Note: the PDK is modified. The flow below ran on IHP SG13G2 with a modified .lib file, in which the cells' delays, pin capacitances and power were randomly rescaled. The results are therefore not those of the original IHP SG13G2. The other PDK files (.lef, .gds, wire RC) are unchanged.

### src/rtl/mux_scan_capture.sv
`default_nettype none
// ============================================================================
// Module   : mux_scan_capture
// Purpose  : Walks the select lines of an external 2**SEL_W:1 mux. It waits
//            SETTLE_CYCLES on each channel so the mux output can settle, then
//            samples the single-bit mux output. The samples are collected
//            into a parallel word, which is published with a one-cycle valid
//            pulse.
// Ports    : clk    - system clock, rising edge
//            rst_n  - asynchronous active-low reset
//            start  - request one scan frame (looked at only while idle)
//            cont   - continuous mode, looked at only at the end of a frame
//            din    - mux output bit
//            sel    - mux select drive
//            dout   - last completed frame, bit i = sample taken with sel=i
//            valid  - one-cycle pulse when dout updates
//            busy   - high whenever a frame is in progress
// Revision : 1.0 - initial release
// ============================================================================
module mux_scan_capture #(
  parameter int SETTLE_CYCLES = 4,
  parameter int SEL_W         = 3
) (
  input  logic               clk,
  input  logic               rst_n,
  input  logic               start,
  input  logic               cont,
  input  logic               din,
  output logic [SEL_W-1:0]   sel,
  output logic [2**SEL_W-1:0] dout,
  output logic               valid,
  output logic               busy
);

  localparam int N     = 2**SEL_W;
  // SETTLE_CYCLES is limited to 1..15, so a 4-bit counter covers it.
  localparam int CNT_W = 4;

  localparam logic [CNT_W-1:0] SETTLE_LAST = CNT_W'(SETTLE_CYCLES - 1);
  localparam logic [SEL_W-1:0] SEL_LAST    = SEL_W'(N - 1);

  typedef enum logic [1:0] {
    IDLE   = 2'd0,
    SETTLE = 2'd1,
    SAMPLE = 2'd2,
    DONE   = 2'd3
  } state_t;

  state_t           state, state_nxt;
  logic [SEL_W-1:0] sel_nxt;
  logic [CNT_W-1:0] cnt, cnt_nxt;
  logic [N-1:0]     shadow, shadow_nxt;
  logic [N-1:0]     dout_nxt;
  logic             valid_nxt;

  // --------------------------------------------------------------------------
  // State and datapath registers
  // --------------------------------------------------------------------------
  always_ff @(posedge clk or negedge rst_n) begin
    if (!rst_n) begin
      state  <= IDLE;
      sel    <= '0;
      cnt    <= '0;
      shadow <= '0;
      dout   <= '0;
      valid  <= 1'b0;
    end else begin
      state  <= state_nxt;
      sel    <= sel_nxt;
      cnt    <= cnt_nxt;
      shadow <= shadow_nxt;
      dout   <= dout_nxt;
      valid  <= valid_nxt;
    end
  end

  // --------------------------------------------------------------------------
  // Next-state and datapath logic
  // --------------------------------------------------------------------------
  always_comb begin
    state_nxt  = state;
    sel_nxt    = sel;
    cnt_nxt    = cnt;
    shadow_nxt = shadow;
    dout_nxt   = dout;
    valid_nxt  = 1'b0;

    unique case (state)
      IDLE: begin
        // A start request launches a frame. cont alone does not.
        if (start) begin
          state_nxt = SETTLE;
          sel_nxt   = '0;
          cnt_nxt   = '0;
        end
      end

      SETTLE: begin
        // sel stays put. The counter only measures how long it has been
        // stable. It stops at the last value instead of wrapping.
        if (cnt == SETTLE_LAST) begin
          state_nxt = SAMPLE;
        end else begin
          cnt_nxt = cnt + 1'b1;
        end
      end

      SAMPLE: begin
        // The only cycle in which din is captured for this channel.
        shadow_nxt[sel] = din;
        if (sel == SEL_LAST) begin
          state_nxt = DONE;
        end else begin
          sel_nxt   = sel + 1'b1;
          cnt_nxt   = '0;
          state_nxt = SETTLE;
        end
      end

      DONE: begin
        // The whole frame is published at once, so a partial frame never
        // appears on dout.
        dout_nxt  = shadow;
        valid_nxt = 1'b1;
        sel_nxt   = '0;
        if (cont) begin
          state_nxt = SETTLE;
          cnt_nxt   = '0;
        end else begin
          state_nxt = IDLE;
        end
      end

      default: begin
        state_nxt = IDLE;
      end
    endcase
  end

  assign busy = (state != IDLE);

endmodule
`default_nettype wire

### config.mk
export PLATFORM = ihp-sg13g2
export DESIGN_NAME = mux_scan_capture
export DESIGN_NICKNAME = d
export VERILOG_FILES = /design/src/rtl/mux_scan_capture.sv
export SDC_FILE = /design/constraint.sdc
export NUM_CORES = 1
export LEC_CHECK = 0
export CAP_MARGIN = 25
export CELL_PAD_IN_SITES_DETAIL_PLACEMENT = 0
export CELL_PAD_IN_SITES_GLOBAL_PLACEMENT = 2
export CORE_MARGIN = 22
export CORE_UTILIZATION = 46
export CTS_BUF_LIST = sg13g2_buf_16
export DETAILED_ROUTE_END_ITERATION = 12
export DONT_BUFFER_PORTS = 1
export LIB_FILES = /design/modified/sg13g2_stdcell_typ_1p20V_25C.lib
export PLACE_DENSITY_LB_ADDON = 0.1
export SLEW_MARGIN = 20
export SYNTH_ARGS = -nofsm -noshare
export SYNTH_HDL_FRONTEND = slang
export SYNTH_SLANG_ARGS = --single-unit
### constraint.sdc
create_clock -name clk -period 2.5 [get_ports clk]
set_clock_uncertainty 0.05 [all_clocks]
set_input_delay 0.25 -clock clk [delete_from_list [all_inputs] [get_ports clk]]
set_output_delay 0.25 -clock clk [all_outputs]
set_load 0.02 [all_outputs]
### ihp-sg13g2_excerpts/config.mk
# Excerpt of ihp-sg13g2/config.mk
# A value set with ?= is a default, which the design's own settings replace.
export DONT_USE_CELLS += \
sg13g2_lgcp_1 \
sg13g2_sighold \
sg13g2_slgcp_1 \
sg13g2_dfrbp_2
export CORE_MARGIN ?= 17.5
export PLACE_DENSITY ?= 0.65
export MIN_ROUTING_LAYER    ?= Metal2
export MAX_ROUTING_LAYER    ?= Metal5
### ihp-sg13g2_excerpts/tech.lef
# Excerpt of ihp-sg13g2/lef/sg13g2_tech.lef
LAYER Metal2
  TYPE ROUTING ;
  DIRECTION VERTICAL ;
  PITCH 0.48 ;
  WIDTH 0.20 ;
END Metal2
LAYER Metal3
  TYPE ROUTING ;
  DIRECTION HORIZONTAL ;
  PITCH 0.42 ;
  WIDTH 0.20 ;
END Metal3
LAYER Metal4
  TYPE ROUTING ;
  DIRECTION VERTICAL ;
  PITCH 0.48 ;
  WIDTH 0.20 ;
END Metal4
LAYER Metal5
  TYPE ROUTING ;
  DIRECTION HORIZONTAL ;
  PITCH 0.42 ;
  WIDTH 0.20 ;
END Metal5
# Excerpt of ihp-sg13g2/lef/sg13g2_stdcell.lef
SITE CoreSite
  CLASS CORE ;
  SIZE 0.48 BY 3.78 ;
END CoreSite
### ihp-sg13g2_excerpts/setRC.tcl
# Excerpt of ihp-sg13g2/setRC.tcl
# Resistance in kohm and capacitance in pF, per um of wire. Final timing uses extracted values instead.
set_layer_rc -layer Metal2 -resistance 2.53519E-03 -capacitance 1.69121E-04
set_layer_rc -layer Metal3 -resistance 1.54329E-03 -capacitance 1.82832E-04
set_layer_rc -layer Metal4 -resistance 6.31424E-04 -capacitance 1.66454E-04
set_layer_rc -layer Metal5 -resistance 6.84051E-04 -capacitance 8.57431E-05
set_wire_rc -signal -resistance 2.07259E-03 -capacitance 1.73072E-04
set_wire_rc -clock -resistance 2.48603E-03 -capacitance 1.44812E-04
### ihp-sg13g2_excerpts/modified/cells.lib
/* modified .lib: these are not the original PDK's values */
/* An excerpt, not the whole library; the values are the modified ones that the flow read. It holds,
   for a selection of cell families, the type with the most instances after synthesis of the first
   run. Some cells of the worst setup path after layout of the first run are included. Some of that
   path's arcs have their delay table, with only the index points near the path's slews and loads.
   Where several tables fit an arc's edges, the slowest sets its delay; tables that set no delay on
   this path are left out. Further tables are examples, with their first few index points only.
   Other cells, attributes and tables are omitted. */
/* /design/modified/sg13g2_stdcell_typ_1p20V_25C.lib (modified) */
library (sg13g2_stdcell_typ_1p20V_25C) {
  delay_model : table_lookup;
  capacitive_load_unit (1,pf);
  leakage_power_unit : "1pW";
  time_unit : "1ns";
  voltage_unit : "1V";
  nom_voltage : 1.2;
  power_lut_template (POWER_7x7ds1) {
    variable_1 : input_transition_time;
    variable_2 : total_output_net_capacitance;
  }
  lu_table_template (TIMING_DELAY_7x7ds1) {
    variable_1 : input_net_transition;
    variable_2 : total_output_net_capacitance;
  }
  power_lut_template (passive_POWER_7x1ds1) {
    variable_1 : input_transition_time;
  }
  cell (sg13g2_a21oi_1) {
    area : 9.072;
    cell_leakage_power : 100.74;
    pin (Y) {
      direction : "output";
      function : "!((A1*A2)+B1)";
      timing () {
        related_pin : "A1";
        timing_sense : negative_unate;
        timing_type : combinational;
        cell_rise (TIMING_DELAY_7x7ds1) {
          index_1 ("0.0186, 0.0966, 0.174");
          index_2 ("0.001, 0.0234");
          values ( \
            "0.0544158, 0.207295", \
            "0.0842714, 0.244948", \
            "0.100614, 0.276604" \
          );
        }
      }
    }
    pin (A1) {
      direction : "input";
      capacitance : 0.00304406;
      rise_capacitance : 0.00301578;
      fall_capacitance : 0.00307234;
    }
    pin (A2) {
      direction : "input";
      capacitance : 0.00307998;
      rise_capacitance : 0.00312678;
      fall_capacitance : 0.00303319;
    }
    pin (B1) {
      direction : "input";
      capacitance : 0.00290707;
      rise_capacitance : 0.00297829;
      fall_capacitance : 0.00283587;
    }
  }
  cell (sg13g2_and2_1) {
    area : 9.072;
    cell_leakage_power : 81.1899;
    pin (X) {
      direction : "output";
      function : "(A*B)";
      timing () {
        related_pin : "A";
        timing_sense : positive_unate;
        timing_type : combinational;
        cell_rise (TIMING_DELAY_7x7ds1) {
          index_1 ("0.0186, 0.0966");
          index_2 ("0.001, 0.0234");
          values ( \
            "0.0848608, 0.172905", \
            "0.126064, 0.215354" \
          );
        }
      }
    }
    pin (A) {
      direction : "input";
      capacitance : 0.00177979;
      rise_capacitance : 0.00178106;
      fall_capacitance : 0.00177852;
    }
    pin (B) {
      direction : "input";
      capacitance : 0.00177528;
      rise_capacitance : 0.00181265;
      fall_capacitance : 0.00173792;
    }
  }
  cell (sg13g2_buf_1) {
    area : 7.2576;
    pin (X) {
      direction : "output";
      function : "A";
      timing () {
        related_pin : "A";
        timing_sense : positive_unate;
        timing_type : combinational;
        cell_rise (TIMING_DELAY_7x7ds1) {
          index_1 ("0.0186, 0.0966");
          index_2 ("0.001, 0.0234, 0.039");
          values ( \
            "0.0825035, 0.191423, 0.263759", \
            "0.137737, 0.247718, 0.320172" \
          );
        }
      }
    }
    pin (A) {
      direction : "input";
      capacitance : 0.00201442;
      rise_capacitance : 0.00204053;
      fall_capacitance : 0.0019883;
    }
  }
  cell (sg13g2_buf_8) {
    area : 23.5872;
    cell_leakage_power : 630.348;
    pin (X) {
      direction : "output";
      function : "A";
      internal_power () {
        related_pin : "A";
        rise_power (POWER_7x7ds1) {
          index_1 ("0.0186, 0.0966, 0.174");
          index_2 ("0.001, 0.1872, 0.312");
          values ( \
            "0.0391204, 0.0435945, 0.0438208", \
            "0.0383497, 0.0414457, 0.0425162", \
            "0.0388313, 0.0407977, 0.0410421" \
          );
        }
      }
    }
    pin (A) {
      direction : "input";
      capacitance : 0.00762354;
      rise_capacitance : 0.00775088;
      fall_capacitance : 0.00749622;
    }
  }
  cell (sg13g2_dfrbpq_1) {
    area : 48.9888;
    cell_leakage_power : 479.885;
    pin (Q) {
      direction : "output";
      function : "IQ";
      timing () {
        related_pin : "CLK";
        timing_sense : non_unate;
        timing_type : rising_edge;
        cell_rise (TIMING_DELAY_7x7ds1) {
          index_1 ("0.0186, 0.0966, 0.174");
          index_2 ("0.001, 0.0234, 0.039");
          values ( \
            "0.196953, 0.279161, 0.333739", \
            "0.244293, 0.327225, 0.381949", \
            "0.276636, 0.359415, 0.414125" \
          );
        }
      }
    }
    pin (CLK) {
      direction : "input";
      capacitance : 0.0026312;
      rise_capacitance : 0.00282088;
      fall_capacitance : 0.00240989;
      internal_power () {
        rise_power (passive_POWER_7x1ds1) {
          index_1 ("0.0186, 0.0966, 0.174");
          values ( \
            "0.012041, 0.0116199, 0.0116487" \
          );
        }
      }
    }
    pin (D) {
      direction : "input";
      capacitance : 0.00134864;
      rise_capacitance : 0.00133905;
      fall_capacitance : 0.00135823;
    }
    pin (RESET_B) {
      direction : "input";
      capacitance : 0.00483233;
      rise_capacitance : 0.00484176;
      fall_capacitance : 0.00482446;
    }
    ff (IQ,IQN) {
      clear : "RESET_B'";
      clocked_on : "CLK";
      next_state : "D";
    }
  }
  cell (sg13g2_inv_1) {
    area : 5.4432;
    cell_leakage_power : 56.0728;
    pin (Y) {
      direction : "output";
      function : "!(A)";
    }
    pin (A) {
      direction : "input";
      capacitance : 0.00237998;
      rise_capacitance : 0.00242294;
      fall_capacitance : 0.00233704;
    }
  }
  cell (sg13g2_inv_2) {
    area : 7.2576;
    pin (Y) {
      direction : "output";
      function : "!(A)";
      timing () {
        related_pin : "A";
        timing_sense : negative_unate;
        timing_type : combinational;
        cell_fall (TIMING_DELAY_7x7ds1) {
          index_1 ("0.0966, 0.174, 0.3294");
          index_2 ("0.001, 0.0468");
          values ( \
            "0.056802, 0.194633", \
            "0.0713173, 0.250975", \
            "0.0895284, 0.335114" \
          );
        }
      }
    }
    pin (A) {
      direction : "input";
      capacitance : 0.00471015;
      rise_capacitance : 0.00479441;
      fall_capacitance : 0.00462588;
    }
  }
  cell (sg13g2_mux2_1) {
    area : 18.144;
    cell_leakage_power : 182.291;
    pin (X) {
      direction : "output";
      function : "(!S*A0)+(S*A1)";
      timing () {
        related_pin : "S";
        timing_sense : negative_unate;
        timing_type : combinational;
        when : "(A0 * !A1)";
        cell_fall (TIMING_DELAY_7x7ds1) {
          index_1 ("0.174, 0.3294, 0.6408");
          index_2 ("0.001, 0.0234, 0.039");
          values ( \
            "0.295697, 0.396504, 0.452193", \
            "0.342386, 0.443337, 0.498873", \
            "0.410678, 0.511666, 0.567347" \
          );
        }
      }
      internal_power () {
        related_pin : "S";
        rise_power (POWER_7x7ds1) {
          index_1 ("0.0186, 0.0966, 0.174");
          index_2 ("0.001, 0.0234, 0.039");
          values ( \
            "0.00735218, 0.00766047, 0.00768274", \
            "0.0072782, 0.00757085, 0.00761816", \
            "0.00725293, 0.00748823, 0.00753813" \
          );
        }
      }
    }
    pin (A0) {
      direction : "input";
      capacitance : 0.00189077;
      rise_capacitance : 0.00191965;
      fall_capacitance : 0.00186189;
    }
    pin (A1) {
      direction : "input";
      capacitance : 0.00196153;
      rise_capacitance : 0.00199029;
      fall_capacitance : 0.00193278;
    }
    pin (S) {
      direction : "input";
      capacitance : 0.00343421;
      rise_capacitance : 0.00346568;
      fall_capacitance : 0.00340274;
    }
  }
  cell (sg13g2_nand2_1) {
    area : 7.2576;
    cell_leakage_power : 47.1224;
    pin (Y) {
      direction : "output";
      function : "!(A*B)";
      timing () {
        related_pin : "A";
        timing_sense : negative_unate;
        timing_type : combinational;
        cell_rise (TIMING_DELAY_7x7ds1) {
          index_1 ("0.0186, 0.0966");
          index_2 ("0.001, 0.0234, 0.039");
          values ( \
            "0.0270344, 0.103364, 0.154814", \
            "0.0520097, 0.15412, 0.207406" \
          );
        }
      }
    }
    pin (A) {
      direction : "input";
      capacitance : 0.00256848;
      rise_capacitance : 0.0026056;
      fall_capacitance : 0.00253136;
    }
    pin (B) {
      direction : "input";
      capacitance : 0.00265053;
      rise_capacitance : 0.00275547;
      fall_capacitance : 0.00254558;
    }
  }
  cell (sg13g2_nor2_1) {
    area : 7.2576;
    cell_leakage_power : 48.0956;
    pin (Y) {
      direction : "output";
      function : "!(A+B)";
    }
    pin (A) {
      direction : "input";
      capacitance : 0.00304068;
      rise_capacitance : 0.00301218;
      fall_capacitance : 0.00306918;
    }
    pin (B) {
      direction : "input";
      capacitance : 0.00291906;
      rise_capacitance : 0.00299277;
      fall_capacitance : 0.00284534;
    }
  }
  cell (sg13g2_nor2_2) {
    area : 10.8864;
    pin (Y) {
      direction : "output";
      function : "!(A+B)";
      timing () {
        related_pin : "B";
        timing_sense : negative_unate;
        timing_type : combinational;
        cell_rise (TIMING_DELAY_7x7ds1) {
          index_1 ("0.0186, 0.0966, 0.174");
          index_2 ("0.001, 0.0234");
          values ( \
            "0.0329246, 0.105276", \
            "0.05468, 0.141237", \
            "0.0658748, 0.17131" \
          );
        }
      }
    }
    pin (A) {
      direction : "input";
      capacitance : 0.00580332;
      rise_capacitance : 0.0057576;
      fall_capacitance : 0.00584904;
    }
    pin (B) {
      direction : "input";
      capacitance : 0.00560432;
      rise_capacitance : 0.00575112;
      fall_capacitance : 0.00545751;
    }
  }
  cell (sg13g2_o21ai_1) {
    area : 9.072;
    cell_leakage_power : 64.5864;
    pin (Y) {
      direction : "output";
      function : "!((A1+A2)*B1)";
      timing () {
        related_pin : "A1";
        timing_sense : negative_unate;
        timing_type : combinational;
        cell_rise (TIMING_DELAY_7x7ds1) {
          index_1 ("0.0186, 0.0966");
          index_2 ("0.001, 0.0234");
          values ( \
            "0.0775361, 0.259407", \
            "0.110604, 0.296997" \
          );
        }
      }
    }
    pin (A1) {
      direction : "input";
      capacitance : 0.00293325;
      rise_capacitance : 0.00301384;
      fall_capacitance : 0.00285266;
    }
    pin (A2) {
      direction : "input";
      capacitance : 0.00290632;
      rise_capacitance : 0.00306896;
      fall_capacitance : 0.00274368;
    }
    pin (B1) {
      direction : "input";
      capacitance : 0.00279238;
      rise_capacitance : 0.00287067;
      fall_capacitance : 0.00271409;
    }
  }
  cell (sg13g2_or2_1) {
    area : 9.072;
    cell_leakage_power : 72.3838;
    pin (X) {
      direction : "output";
      function : "(A+B)";
      timing () {
        related_pin : "A";
        timing_sense : positive_unate;
        timing_type : combinational;
        cell_rise (TIMING_DELAY_7x7ds1) {
          index_1 ("0.0186, 0.0966, 0.174");
          index_2 ("0.001, 0.0234");
          values ( \
            "0.0682037, 0.148033", \
            "0.113172, 0.193634", \
            "0.142171, 0.223685" \
          );
        }
      }
    }
    pin (A) {
      direction : "input";
      capacitance : 0.00185156;
      rise_capacitance : 0.00184448;
      fall_capacitance : 0.00185864;
    }
    pin (B) {
      direction : "input";
      capacitance : 0.00172284;
      rise_capacitance : 0.00176172;
      fall_capacitance : 0.00168395;
    }
  }
  cell (sg13g2_xnor2_1) {
    area : 14.5152;
    cell_leakage_power : 142.18;
    pin (Y) {
      direction : "output";
      function : "!(A^B)";
      timing () {
        related_pin : "A";
        timing_sense : non_unate;
        timing_type : combinational;
        cell_rise (TIMING_DELAY_7x7ds1) {
          index_1 ("0.0186, 0.0966");
          index_2 ("0.001, 0.0234");
          values ( \
            "0.0587478, 0.201328", \
            "0.0884928, 0.23607" \
          );
        }
      }
    }
    pin (A) {
      direction : "input";
      capacitance : 0.00393525;
      rise_capacitance : 0.00395849;
      fall_capacitance : 0.00391202;
    }
    pin (B) {
      direction : "input";
      capacitance : 0.00356182;
      rise_capacitance : 0.00357673;
      fall_capacitance : 0.00354691;
    }
  }
}
# results with the modified .lib
[Word-level counts from Yosys, hierarchy flattened]
Index checks and enable logic that the tools add are counted.
Storage, ports and cells
  flip-flop bits (word level): 26
  word-level logic and storage cells: 44
Operators by class
  $add $sub $neg: 2
  $lt $le $gt $ge: 2
  equal/unequal tests: 10
  mux-type cells: 17
  reduce and logical (&&, ||, !) cells: 7
Operators by type and width (count)
  $mux 4: 4
  $pmux 4 s4: 1
  $ne 2x2->1 const B: 5
  $pmux 3 s3: 1
  $bwmux 8: 1
  $pmux 2 s4: 1
  $mux 2: 3
  $mux 3: 2
  $add 4x1->4 const B: 1
  $eq 2x2->1 const B: 2
  $eq 4x2->1 const B: 1
  $lt 3x4->1 const B: 1
  $reduce_and 4->1: 1
  $add 3x1->3 const B: 1
  $demux 1 s3: 1
  $eq 3x3->1 const B: 1
  $ge 3x1->1 const B: 1
  $mux 1: 3
  $reduce_and 3->1: 1
  $reduce_bool 3->1: 1
  $eq 2x1->1 const B: 1
  $logic_not 2->1: 1
  $reduce_and 2->1: 1
  $reduce_bool 2->1: 1
  $logic_and 1x1->1: 1

[Logic depth before layout (Yosys ltp)]
Gate-level depths: netlist of the first run.
  word-level depth: 5
  gate-level depth with buffers: 5
  depth with buffers taken out: 4

[Worst setup path before layout of the first run]
OpenSTA, ideal clock, no wires.
  path type: flip-flop to flip-flop
  start: register sel[1]
  end: register cnt[0]
  data arrival time: 1.044 ns
  path slack: 1.245 ns
  stages on the path, launching flop included: 6
  path buffers: 1
  period minus slack after synthesis: 1.255 ns
  cell sequence: dfrbpq_1 -> buf_8 -> and2_1 -> a221oi_1 -> a21oi_1 -> mux2_1
On the way
  cells in the longest elaborated chain, start to end: 3
Ends and longest elaborated chain
  start: declaration: RTL line 29  | output logic [SEL_W-1:0] sel,
  start signal: assignment: RTL line 69  | sel <= sel_nxt;
  $eq 3x3->1: RTL line 111  | if (sel == SEL_LAST) begin
  $ne 2x2->1 (no line)
  $reduce_and 4->1 (no line)
  end signal: assignment: RTL line 70  | cnt <= cnt_nxt;
  end: declaration: RTL line 51  | logic [CNT_W-1:0] cnt, cnt_nxt;
Every way passes these cells.
A chain may end at the register's enable or synchronous reset.

[Worst setup path after layout of the first run]
  start: register state[0]
  end: register dout[3]
On the way
  cells in the longest elaborated chain, start to end: 1
Ends and longest elaborated chain
  start: declaration: RTL line 49  | state_t state, state_nxt;
  start signal: assignment: RTL line 68  | state <= state_nxt;
  $eq 2x2->1: RTL line 88  | unique case (state)
  end signal: assignment: RTL line 72  | dout <= dout_nxt;
  end: declaration: RTL line 30  | output logic [2**SEL_W-1:0] dout,
Every way passes these cells.

[Cells and area after synthesis of the first run, for the excerpt's cell types]
Cells by type
  dfrbpq_1: count 26, area of all instances 1273.7 µm²
  mux2_1: count 17, area of all instances 308.4 µm²
  nand2_1: count 9, area of all instances 65.3 µm²
  nor2_1: count 9, area of all instances 65.3 µm²
  a21oi_1: count 5, area of all instances 45.4 µm²
  o21ai_1: count 4, area of all instances 36.3 µm²
  buf_8: count 3, area of all instances 70.8 µm²
  inv_1: count 3, area of all instances 16.3 µm²
  inv_2: count 2, area of all instances 14.5 µm²
  xnor2_1: count 1, area of all instances 14.5 µm²
  nor2_2: count 1, area of all instances 10.9 µm²
  and2_1: count 1, area of all instances 9.1 µm²
  or2_1: count 1, area of all instances 9.1 µm²
  other types (14): count 25, area of all instances 275.8 µm²
  all cells: count 107, area of all instances 2215.4 µm²

[Cell delays on the worst setup path of the routed design of the first run]
Extracted parasitics: loads include the wires, and delays are computed at the effective capacitance, not at the whole load.
Launch
  path type: flip-flop to flip-flop
  clock arrival at the launching flip-flop: 0.2355 ns
Arc by arc
  dfrbpq_1: timing arc CLK to Q, edges rise to rise, wire delay to the input 0.0000 ns, input slew 0.0396 ns, fanout 2, load 0.0084 pF, arc delay 0.2367 ns, arrival at the output 0.4722 ns
  buf_1: timing arc A to X, edges rise to rise, wire delay to the input 0.0001 ns, input slew 0.0552 ns, fanout 8, load 0.0342 pF, arc delay 0.2675 ns, arrival at the output 0.7398 ns
  inv_2: timing arc A to Y, edges rise to fall, wire delay to the input 0.0004 ns, input slew 0.2401 ns, fanout 5, load 0.0237 pF, arc delay 0.1819 ns, arrival at the output 0.9222 ns
  nor2_2: timing arc B to Y, edges fall to rise, wire delay to the input 0.0002 ns, input slew 0.1383 ns, fanout 3, load 0.0132 pF, arc delay 0.1131 ns, arrival at the output 1.0354 ns
  buf_1: timing arc A to X, edges rise to rise, wire delay to the input 0.0002 ns, input slew 0.0932 ns, fanout 8, load 0.0367 pF, arc delay 0.3066 ns, arrival at the output 1.3422 ns
  mux2_1: timing arc S to X, edges rise to fall, wire delay to the input 0.0008 ns, input slew 0.2574 ns, fanout 1, load 0.0025 pF, arc delay 0.3275 ns, arrival at the output 1.6705 ns
End of the path
  data arrival time: 1.6705 ns
  data required time: 2.5304 ns
  path slack: 0.8599 ns

# results with the modified .lib
==> results of run 1 <==
-- stage by stage --
| step | instances | hold WS (ns) | setup WS, ns | cell area (sq um) |
|---|---|---|---|---|
| CTS | 114 | 0.0804 | 0.856 | 2400 |
| floorplan | 107 | 0.322 | 1.24 | 2220 |
| detailed placement | 107 | 0.333 | 0.872 | 2160 |
| global placement | 107 | 0.335 | 0.922 | 2160 |
| finish | 114 | 0.0828 | 0.860 | 2400 |
| global route | 114 | 0.0816 | 0.725 | 2400 |
-- registers in the layout, summed over array words and instances, names as in the netlist --
signal,flops
cnt,4
shadow,8
state,2
valid,1
dout,8
sel,3
-- logic make-up (layout without fill, tap and decap cells) --
group           Yosys count  count (layout)  synth area share (%)
compound gates           15              15                  7.29
xor+xnor                  1               1                 0.655
buf+inv                   9              16                  5.24
flops                    26              26                  57.5
mux                      17              17                  13.9
simple gates             39              39                  15.4
-- per-layer routing --
metal   global-route usage, %  share of wire [%]
Metal2                   10.7                 57
Metal3                   5.64                 42
Metal4                      0               0.60
Metal5                      0                  0
-- layout make-up --
type                    instances  share of cell area (%)
flip-flops and latches         26                    53.1
repair buffers                  4                    1.21
clock buffers                   5                    9.46
inverters                       5                    1.29
clock inverters                 2                   0.454
multi-input cells              72                    34.4
-- power groups by stage --
stage | Clock, uW | Combinational [uW] | Sequential [uW]
after floorplan | 0 | 189 | 833
after global placement | 0 | 192 | 860
after detailed placement | 0 | 190 | 861
after CTS | 428 | 191 | 853
after global routing | 440 | 215 | 861
final | 422 | 191 | 849
-- synthesized netlist by cell type, drive strengths merged (3+ instances only) --
| cell type | number |
|---|---|
| nand2 | 10 |
| a21oi | 6 |
| buf | 4 |
| a21o | 4 |
| dfrbpq | 26 |
| o21ai | 4 |
| nor3 | 4 |
| mux2 | 17 |
| nand2b | 4 |
| nand3 | 3 |
| inv | 5 |
| nor2b | 3 |
| nor2 | 10 |
-- worst max path at each step --
| stage | startpoint | end | slack (ns) |
|---|---|---|---|
| global route | state[0]$_DFFE_PN0P_ | dout[5]$_DFFE_PN0P_ | 0.72 |
| floorplan | sel[1]$_DFFE_PN0P_ | cnt[0]$_DFFE_PN0P_ | 1.24 |
| finish | state[0]$_DFFE_PN0P_ | dout[3]$_DFFE_PN0P_ | 0.86 |
| global placement | state[0]$_DFFE_PN0P_ | dout[7]$_DFFE_PN0P_ | 0.92 |
| detailed placement | state[0]$_DFFE_PN0P_ | dout[3]$_DFFE_PN0P_ | 0.87 |
| CTS | state[0]$_DFFE_PN0P_ | dout[3]$_DFFE_PN0P_ | 0.86 |
==> results by group, run 1 <==
Outcome
  • Status: finished, final reports clean

Pwr
  • Logic pwr share: 13.1%
  • Pwr dens: 610 nW/um^2
  • Switching share of power: 20.0%
  • Clk network pwr share: 28.9%
  • Int Pwr: 1170 uW
  • Switching power: 293 uW
  • Sequential share of power: 58.1%
  • Pwr Total: 1460 uW
  • Leak: 0.104 uW
  • Peak VDD IR: 2.88 mV

CTS
  • Hold_buf cts: 0
  • TritonCTS Sinks: 26
  • CTS H-tree lvls: 2
  • CTS tree: built
  • CTS max path bufs: 2
  • Post-CTS Setup Inserts: 0
  • Cts repair resizes: 0
  • Clock latency on the worst-skew pair: 0.24 ns
  • Clock transition at the registers of the reported paths: 0.04 ns
  • Root buffer cell: buf_16
  • CTS buffer count: 5

Floorplanning
  • I/O pins: 18
  • Initial core utilization: 47.1%
  • Die height: 113 um
  • Core area: 4700 sq um
  • Die ar.: 12900 sq um
  • N_taps: 0
  • Die X: 113 um
  • Num rows: 18

Place
  • I/O Buffers: 0
  • Gp weighted congestion: 0.478
  • Post-DP HPWL: 2320 um

Setup path
  • CP Depth: 5
  • CP max FO: 8
  • Worst reg2reg path depth: 5
  • Crit-path slowest cell: mux2_1
  • Setup crit start kind: flop
  • R2R setup slack: 0.86 ns
  • Worst Setup End Kind: flop
  • Cell family with most CP delay: buffers and inverters
  • Most used cell, CP: buf_1
  • Crit Path Class: reg -> reg
  • Reg2Reg Capture Point: dout[3]$_DFFE_PN0P_
  • WP buf/inv: 3
  • Worst-path cell chain: buf_1 -> inv_2 -> nor2_2 -> buf_1 -> mux2_1
  • Worst stage delay on the critical path: 0.33 ns
  • Worst r2r src: state[0]$_DFFE_PN0P_
  • Req. time, crit path: 2.53 ns
  • WP data arrival: 1.67 ns

Global routing
  • Pin count of the biggest net entering global routing: 27
  • First-pass GRT wire length: 5130 um
  • GRT Total Usage: 3.92%
  • Total gr overflow: 0
  • Initial antenna violation count: 0
  • Vias in the first global route: 803

STA
  • Worst-margin pin slew: 0.327 ns
  • Fin crit share: 65.6%
  • Max-fanout violation count: 0
  • Post-Route Setup TNS: 0 ns
  • Final count of hold timing violations: 0
  • Slew margin rel.: 86.9%
  • RSZ-0062 raised after global routing: no
  • # setup viols final: 0
  • Final min period: 1.64 ns
  • Fin. max-slew vios: 0
  • Achievable frequency: 610 MHz

Routing
  • DR pass1 iterations: 4
  • Vias/cell: 6.54
  • Drt drc: 0
  • DR vias: 745
  • Routed wl Metal3: 1340 um
  • Initial drt markers: 60
  • Metal4 wire length: 19 um
  • Metal2 wire length: 1800 um
  • Routed len/inst: 27.7 um
  • Antenna violation net count after detailed routing: 0
  • Routed WL: 3160 um

Yosys
  • Synthesized netlist net count: 112
  • Synth Instances: 107
  • Leading area contributor after synthesis: dfrbpq_1
  • Top post-synthesis cells by area: dfrbpq_1 (57%), mux2_1 (14%), buf_8 (3.2%), nand2_1 (2.9%), nor2_1 (2.9%)
  • Mapped Area: 2220 sq um
  • Syn_area_per_cell: 20.7 sq um
  • Top-area cell type share of the netlist area: 57.5%
  • Register bit total from synthesis: 26
  • Ys flop type: dfrbpq_1
  • Synth unique cells: 27
  • Seq/Total Area, Yosys: 57.5%
  • Ys Warns: 1

Finish
  • Multi-input gate area: 826 sq um
  • Final Util: 51.0%
  • FILL cells: 256
  • # diodes: 0
  • Most frequent cells in the layout: dfrbpq_1 (26), mux2_1 (17), nand2_1 (9), nor2_1 (9)
  • Register area: 1270 sq um
  • Layout area overhead: 8.19%
  • Fin nets: 119
  • Most common cell after layout, fill and taps aside: dfrbpq_1
  • Share of layout cells above drive strength 1: 10.5%

Run
  • Max Cap Viol: 0

Hold path
  • Worst hold path type: in -> async
No activity file was read; power rests on OpenSTA's default activity.
==> inputs of run 2 (changes only) <==
--- a/config.mk
+++ b/config.mk
@@ -9,7 +9,7 @@
 export CELL_PAD_IN_SITES_DETAIL_PLACEMENT = 0
 export CELL_PAD_IN_SITES_GLOBAL_PLACEMENT = 2
 export CORE_MARGIN = 22
-export CORE_UTILIZATION = 46
+export CORE_UTILIZATION = 38
 export CTS_BUF_LIST = sg13g2_buf_16
 export DETAILED_ROUTE_END_ITERATION = 12
 export DONT_BUFFER_PORTS = 1
==> constraint.sdc (replaced) <==
create_clock -name clk -period 1.5 [get_ports clk]
set_clock_uncertainty 0.05 [all_clocks]
set_input_delay 0.15 -clock clk [delete_from_list [all_inputs] [get_ports clk]]
set_output_delay 0.15 -clock clk [all_outputs]
set_load 0.02 [all_outputs]
# results with the modified .lib
==> run 2 against run 1 <==
  * The flow now finishes with violations (hold timing)
  * Wire length is 5.8% higher
  * Flip-flop and latch count did not move
  * Sequential power increased by 66%
  * Via count down 0.13%
  * Sequential share of layout area fell by 0.68 points
  * Non-clock buffer count up 2
  * Core utilization fell by 8.6 points
  * Die area up 13%
  * Largest cell class unchanged
  * Fmax up 28%
  * Worst setup slack worse by 0.64 ns
  * Hold slack got worse by 0.096 ns
  * First-iteration DRC count is 28% lower
==> results by group, run 2 (synthesis results as in run 1) <==
Pwr
  • Peak VDD IR: 4.70 mV (+63%)
  • Pwr dens: 1020 nW/um^2 (+67%)
  • Leak: 0.141 uW (+36%)

STA
  • Slew margin rel.: 89.4% (+2.5 points)
  • Fin. max-slew vios: 0 (unchanged)
  • # setup viols final: 0 (unchanged)
  • Final min period: 1.28 ns (-0.361 ns)
  • Max-fanout violation count: 0 (unchanged)
  • Post-Route Setup TNS: 0 ns (unchanged)
  • Fin crit share: 85.3% (+20 points)
  • Worst-margin pin slew: 0.265 ns (-0.0628 ns)
  • Final count of hold timing violations: 26 (+26)
  • Min Hold Slack: -0.0134 ns (-0.0962 ns)
  • RSZ-0062 raised after global routing: no
  • Achievable frequency: 782 MHz (+28%)

Floorplanning
  • Num rows: 20 (+2)
  • Initial core utilization: 38.6% (-8.5 points)
  • Die height: 120 um (+6.1%)
  • Core area: 5730 sq um (+22%)
  • I/O pins: 18 (unchanged)
  • Die X: 120 um (+6.1%)
  • N_taps: 0 (unchanged)
  • Die ar.: 14500 sq um (+13%)

Routing
  • Routed WL: 3340 um (+5.8%)
  • Initial drt markers: 43 (-28%)
  • Antenna violation net count after detailed routing: 0 (unchanged)
  • Vias/cell: 6.41 (-1.9%)
  • DR vias: 744 (-0.13%)
  • Routed len/inst: 28.8 um (+4.0%)
  • DR pass1 iterations: 4 (unchanged)
  • Drt drc: 0 (unchanged)

Finish
  • Layout area overhead: 9.58%
  • Most common cell after layout, fill and taps aside: dfrbpq_1
  • Largest registers: dout x8, shadow x8, cnt x4
  • # diodes: 0 (unchanged)
  • Share of layout cells above drive strength 1: 11.2% (+0.68 points)
  • Fin nets: 121 (+1.7%)
  • FILL cells: 342 (+34%)
  • Most frequent cells in the layout: dfrbpq_1 (26), mux2_1 (17), nand2_1 (9), nor2_1 (9)

Setup path
  • Worst Setup End Kind: flop
  • Req. time, crit path: 1.53 ns (-1.00 ns)
  • WP data arrival: 1.31 ns (-0.36 ns)
  • Setup crit start kind: flop
  • CP max FO: 6 (-2)
  • Crit Path Class: reg -> reg

Global routing
  • Total gr overflow: 0 (unchanged)
  • GRT Metal4 Usage: 0% (unchanged)
  • Pin count of the biggest net entering global routing: 27 (unchanged)
  • Initial antenna violation count: 0 (unchanged)
  • Top Usage Layer GRT: Metal2
  • Metal3 global-route usage: 5.60% (-0.038 points)
  • GRT Total Usage: 3.57% (-0.35 points)
  • Vias in the first global route: 842 (+4.9%)
  • First-pass GRT wire length: 5360 um (+4.6%)
  • GR Layer Usage Metal2: 9.13% (-1.6 points)

CTS
  • CTS max path bufs: 2 (unchanged)
  • CTS H-tree lvls: 2 (unchanged)
  • Cts repair resizes: 0 (unchanged)
  • CTS buffer count: 5 (unchanged)
  • TritonCTS Sinks: 26 (unchanged)
  • Post-CTS Setup Inserts: 0 (unchanged)
  • CTS tree: built
  • Clock latency on the worst-skew pair: 0.24 ns (about the same)
  • Clock transition at the registers of the reported paths: 0.04 ns (about the same)
  • Root buffer cell: buf_16

Run
  • Max Cap Viol: 0 (unchanged)

Outcome
  • Failing checks: hold timing
  • Status: finished with violations

Place
  • Gp weighted congestion: 0.481 (+0.73%)
  • I/O Buffers: 0 (unchanged)
  • Post-DP HPWL: 2450 um (+5.3%)

Hold path
  • Worst hold path type: in -> async
==> run 2: cell types whose count changed in the layout (fill, tap and decap cells not counted) <==
| cell | change |
|---|---|
| buf_1 | +1 |
| buf_8 | +1 |
==> run 2: path summary, 6_finish.rpt <==
kind                                      startpoint                    end  slack (ns)  cells after the start
worst max-delay path            state[0]$_DFFE_PN0P_  shadow[0]$_DFFE_PN0P_        0.22                      5
worst min-delay path                           rst_n  shadow[2]$_DFFE_PN0P_       -0.01                      0
worst max register to register  state[0]$_DFFE_PN0P_  shadow[0]$_DFFE_PN0P_        0.22                      5
worst min register to register    cnt[3]$_DFFE_PN0P_     cnt[3]$_DFFE_PN0P_        0.37                      1
max in group asynchronous                      rst_n    dout[7]$_DFFE_PN0P_        1.38                      0
min in group clk                                 din  shadow[2]$_DFFE_PN0P_        0.05                      1
==> run 2: through the flow <==
stage | power, uW | util [%] | std cells | worst slack (ns) | area (sq um)
2_1_floorplan | 1700 | - | 107 | 0.245 | 2220
3_3_place_gp | 1770 | 38.2 | 109 | 0.243 | 2190
5_1_grt | 2560 | 42.3 | 116 | 0.127 | 2430
6_report | 2470 | 42.3 | 116 | 0.221 | 2430
3_5_place_dp | 1780 | 38.2 | 109 | 0.230 | 2190
4_1_cts | 2490 | 42.3 | 116 | 0.220 | 2430
==> run 2: area by class of cell <==
class / count / area [sq um] / area share [%]
Timing Repair Buffer: 6 / 59.9 / 2.47
Inverter: 5 / 30.8 / 1.27
Sequential cell: 26 / 1270 / 52.5
Clock buffer: 5 / 227 / 9.34
Clock inverter: 2 / 10.9 / 0.448
Multi-Input combinational cell: 72 / 826 / 34.0
==> run 2: routing by layer <==
metal	up-vias	wire, um
Metal5	-	0
Metal4	0	0
Metal3	0	1500
Metal2	336	1850
Metal1	408	-
==> run 2: report_power, final <==
group	total (uW)	switching [uW]	internal, uW
registers	1410	131	1280
clock network	711	194	517
logic	347	176	171
==> run 2: critical path, cell delays in order (launching register included) <==
cell and delay (ns):
dfrbpq_1 0.27, buf_1 0.21, nor2b_2 0.09, nand2b_2 0.10, nor3_1 0.12, mux2_1 0.28
==> inputs of run 3 (changes only) <==
--- a/config.mk
+++ b/config.mk
@@ -7,9 +7,9 @@
 export LEC_CHECK = 0
 export CAP_MARGIN = 25
 export CELL_PAD_IN_SITES_DETAIL_PLACEMENT = 0
-export CELL_PAD_IN_SITES_GLOBAL_PLACEMENT = 2
+export CELL_PAD_IN_SITES_GLOBAL_PLACEMENT = 1
 export CORE_MARGIN = 22
-export CORE_UTILIZATION = 38
+export CORE_UTILIZATION = 45
 export CTS_BUF_LIST = sg13g2_buf_16
 export DETAILED_ROUTE_END_ITERATION = 12
 export DONT_BUFFER_PORTS = 1
# results with the modified .lib
==> run 3 against run 2 <==
  * The flow still finishes with violations (hold timing)
  * Global-route usage is essentially flat
  * Sequential share of layout area grew 0.12 points
  * Die area shrank 10%
  * Total power shrank 1.1%
  * Non-clock buffer count shrank 1
  * Hold slack gained 0.0013 ns
  * Sequential power is essentially flat
  * Flip-flop and latch count is the same
  * Critical endpoint is now dout[6]$_DFFE_PN0P_
==> results by group, run 3 (synthesis results as in run 1) <==
Routing
  • Routed wl Metal3: 1420 um (-5.0%)
  • Vias/cell: 6.43 (+0.33%)
  • Initial drt markers: 61 (+42%)
  • DR vias: 740 (-0.54%)
  • Metal4 wire length: 21 um (+21 um)
  • Routed len/inst: 26.7 um (-7.4%)
  • Metal2 wire length: 1630 um (-12%)
  • Antenna violation net count after detailed routing: 0 (unchanged)
  • Routed WL: 3070 um (-8.2%)
  • Drt drc: 0 (unchanged)
  • DR pass1 iterations: 4 (unchanged)

Global routing
  • Initial antenna violation count: 0 (unchanged)
  • GRT Total Usage: 3.59% (+0.023 points)
  • Pin count of the biggest net entering global routing: 27 (unchanged)
  • Vias in the first global route: 774 (-8.1%)
  • Total gr overflow: 0 (unchanged)
  • First-pass GRT wire length: 4890 um (-8.9%)

Floorplanning
  • Initial core utilization: 46.5% (+7.8 points)
  • Die X: 114 um (-5.1%)
  • I/O pins: 18 (unchanged)
  • Num rows: 18 (-10%)
  • Die ar.: 13000 sq um (-10%)
  • Core area: 4770 sq um (-17%)
  • Die height: 114 um (-5.1%)
  • N_taps: 0 (unchanged)

Setup path
  • WP data arrival: 1.34 ns (+0.03 ns)
  • CP max FO: 8 (+2)
  • Setup crit start: state[1]$_DFFE_PN0P_
  • Crit Path Class: reg -> reg
  • Req. time, crit path: 1.53 ns (about the same)
  • Worst Setup End Kind: flop
  • Worst r2r src: state[1]$_DFFE_PN0P_
  • Setup crit start kind: flop

STA
  • Min Hold Slack: -0.0121 ns (+0.00128 ns)
  • Fin. max-slew vios: 0 (unchanged)
  • Final min period: 1.31 ns (+0.0292 ns)
  • Fin crit share: 87.2% (+1.9 points)
  • RSZ-0062 raised after global routing: no
  • Slew margin rel.: 88.9% (-0.51 points)
  • Worst-margin pin slew: 0.277 ns (+0.0129 ns)
  • Achievable frequency: 764 MHz (-2.2%)
  • Post-Route Setup TNS: 0 ns (unchanged)
  • # setup viols final: 0 (unchanged)
  • Final count of hold timing violations: 26 (unchanged)
  • Max-fanout violation count: 0 (unchanged)

Outcome
  • Failing checks: hold timing
  • Status: finished with violations

Place
  • Post-DP HPWL: 2310 um (-5.7%)
  • I/O Buffers: 0 (unchanged)
  • Gp weighted congestion: 0.479 (-0.46%)

CTS
  • CTS max path bufs: 2 (unchanged)
  • Clock transition at the registers of the reported paths: 0.04 ns (about the same)
  • TritonCTS Sinks: 26 (unchanged)
  • Post-CTS Setup Inserts: 0 (unchanged)
  • CTS buffer count: 5 (unchanged)
  • Cts repair resizes: 0 (unchanged)
  • CTS H-tree lvls: 2 (unchanged)
  • CTS tree: built
  • Clock latency on the worst-skew pair: 0.23 ns (about the same)
  • Root buffer cell: buf_16

Finish
  • Layout area overhead: 9.34%
  • Final Util: 50.8% (+8.5 points)
  • Fin nets: 120 (-0.83%)
  • Largest registers: dout x8, shadow x8, cnt x4
  • Most frequent cells in the layout: dfrbpq_1 (26), mux2_1 (17), nand2_1 (9), nor2_1 (9)
  • Share of layout cells above drive strength 1: 12.2% (+0.97 points)
  • # diodes: 0 (unchanged)
  • Most common cell after layout, fill and taps aside: dfrbpq_1

Pwr
  • Peak VDD IR: 6.67 mV (+42%)
  • Leak: 0.105 uW (-26%)
  • Pwr dens: 1010 nW/um^2 (-0.85%)

Hold path
  • Worst hold path type: in -> async

Run
  • Max Cap Viol: 0 (unchanged)
==> run 3: changes by cell type in the layout (fill, tap and decap cells not counted), sizes merged <==
| cell | change |
|---|---|
| buf | -1 |
==> run 3: worst paths after layout <==
path | end | slack [ns] | depth (start not counted)
max | dout[6]$_DFFE_PN0P_ | 0.19 | 4
min | cnt[2]$_DFFE_PN0P_ | -0.01 | 0
max reg2reg | dout[6]$_DFFE_PN0P_ | 0.19 | 4
min reg2reg | cnt[3]$_DFFE_PN0P_ | 0.37 | 1
max in group asynchronous | dout[2]$_DFFE_PN0P_ | 1.38 | 0
min in group clk | shadow[0]$_DFFE_PN0P_ | 0.05 | 1
==> run 3: cell type report <==
class                      instances  area, sq um
multi-input combinational         72          826
clock inverter                     2         10.9
clock buffer                       5          227
inverter                           5         30.8
sequential                        26         1270
fill                             265         2350
timing repair buffer               5         54.4
==> run 3: worst max-delay path, stage by stage (launching register included) <==
cell      delay, ns
dfrbpq_1       0.34
inv_2          0.18
nor2_2         0.15
buf_8          0.19
mux2_1         0.25
==> run 3: routing by layer <==
metal,share of wire (%),vias to the layer above,GRT usage [%]
Metal4,0.68,0,0
Metal5,0,-,0
Metal2,53,330,8.87
Metal1,-,403,-
Metal3,46,7,5.88
==> run 3: per-stage QoR <==
stage / instance area [sq um] / worst slack [ns] / std cells / power [uW] / hold WS [ns]
6_report: 2420 / 0.192 / 115 / 2440 / -0.0121
3_3_place_gp: 2180 / 0.189 / 108 / 1760 / 0.235
2_1_floorplan: 2220 / 0.245 / 107 / 1700 / 0.222
5_1_grt: 2420 / 0.0787 / 115 / 2530 / -0.0171
4_1_cts: 2420 / 0.175 / 115 / 2470 / -0.0121
3_5_place_dp: 2180 / 0.189 / 108 / 1770 / 0.234
==> run 3: where the power goes <==
group	switching, uW	total (uW)	internal [uW]
Sequential	138	1410	1280
Clock	177	693	516
Combinational	163	331	168
Total	478	2440	1960
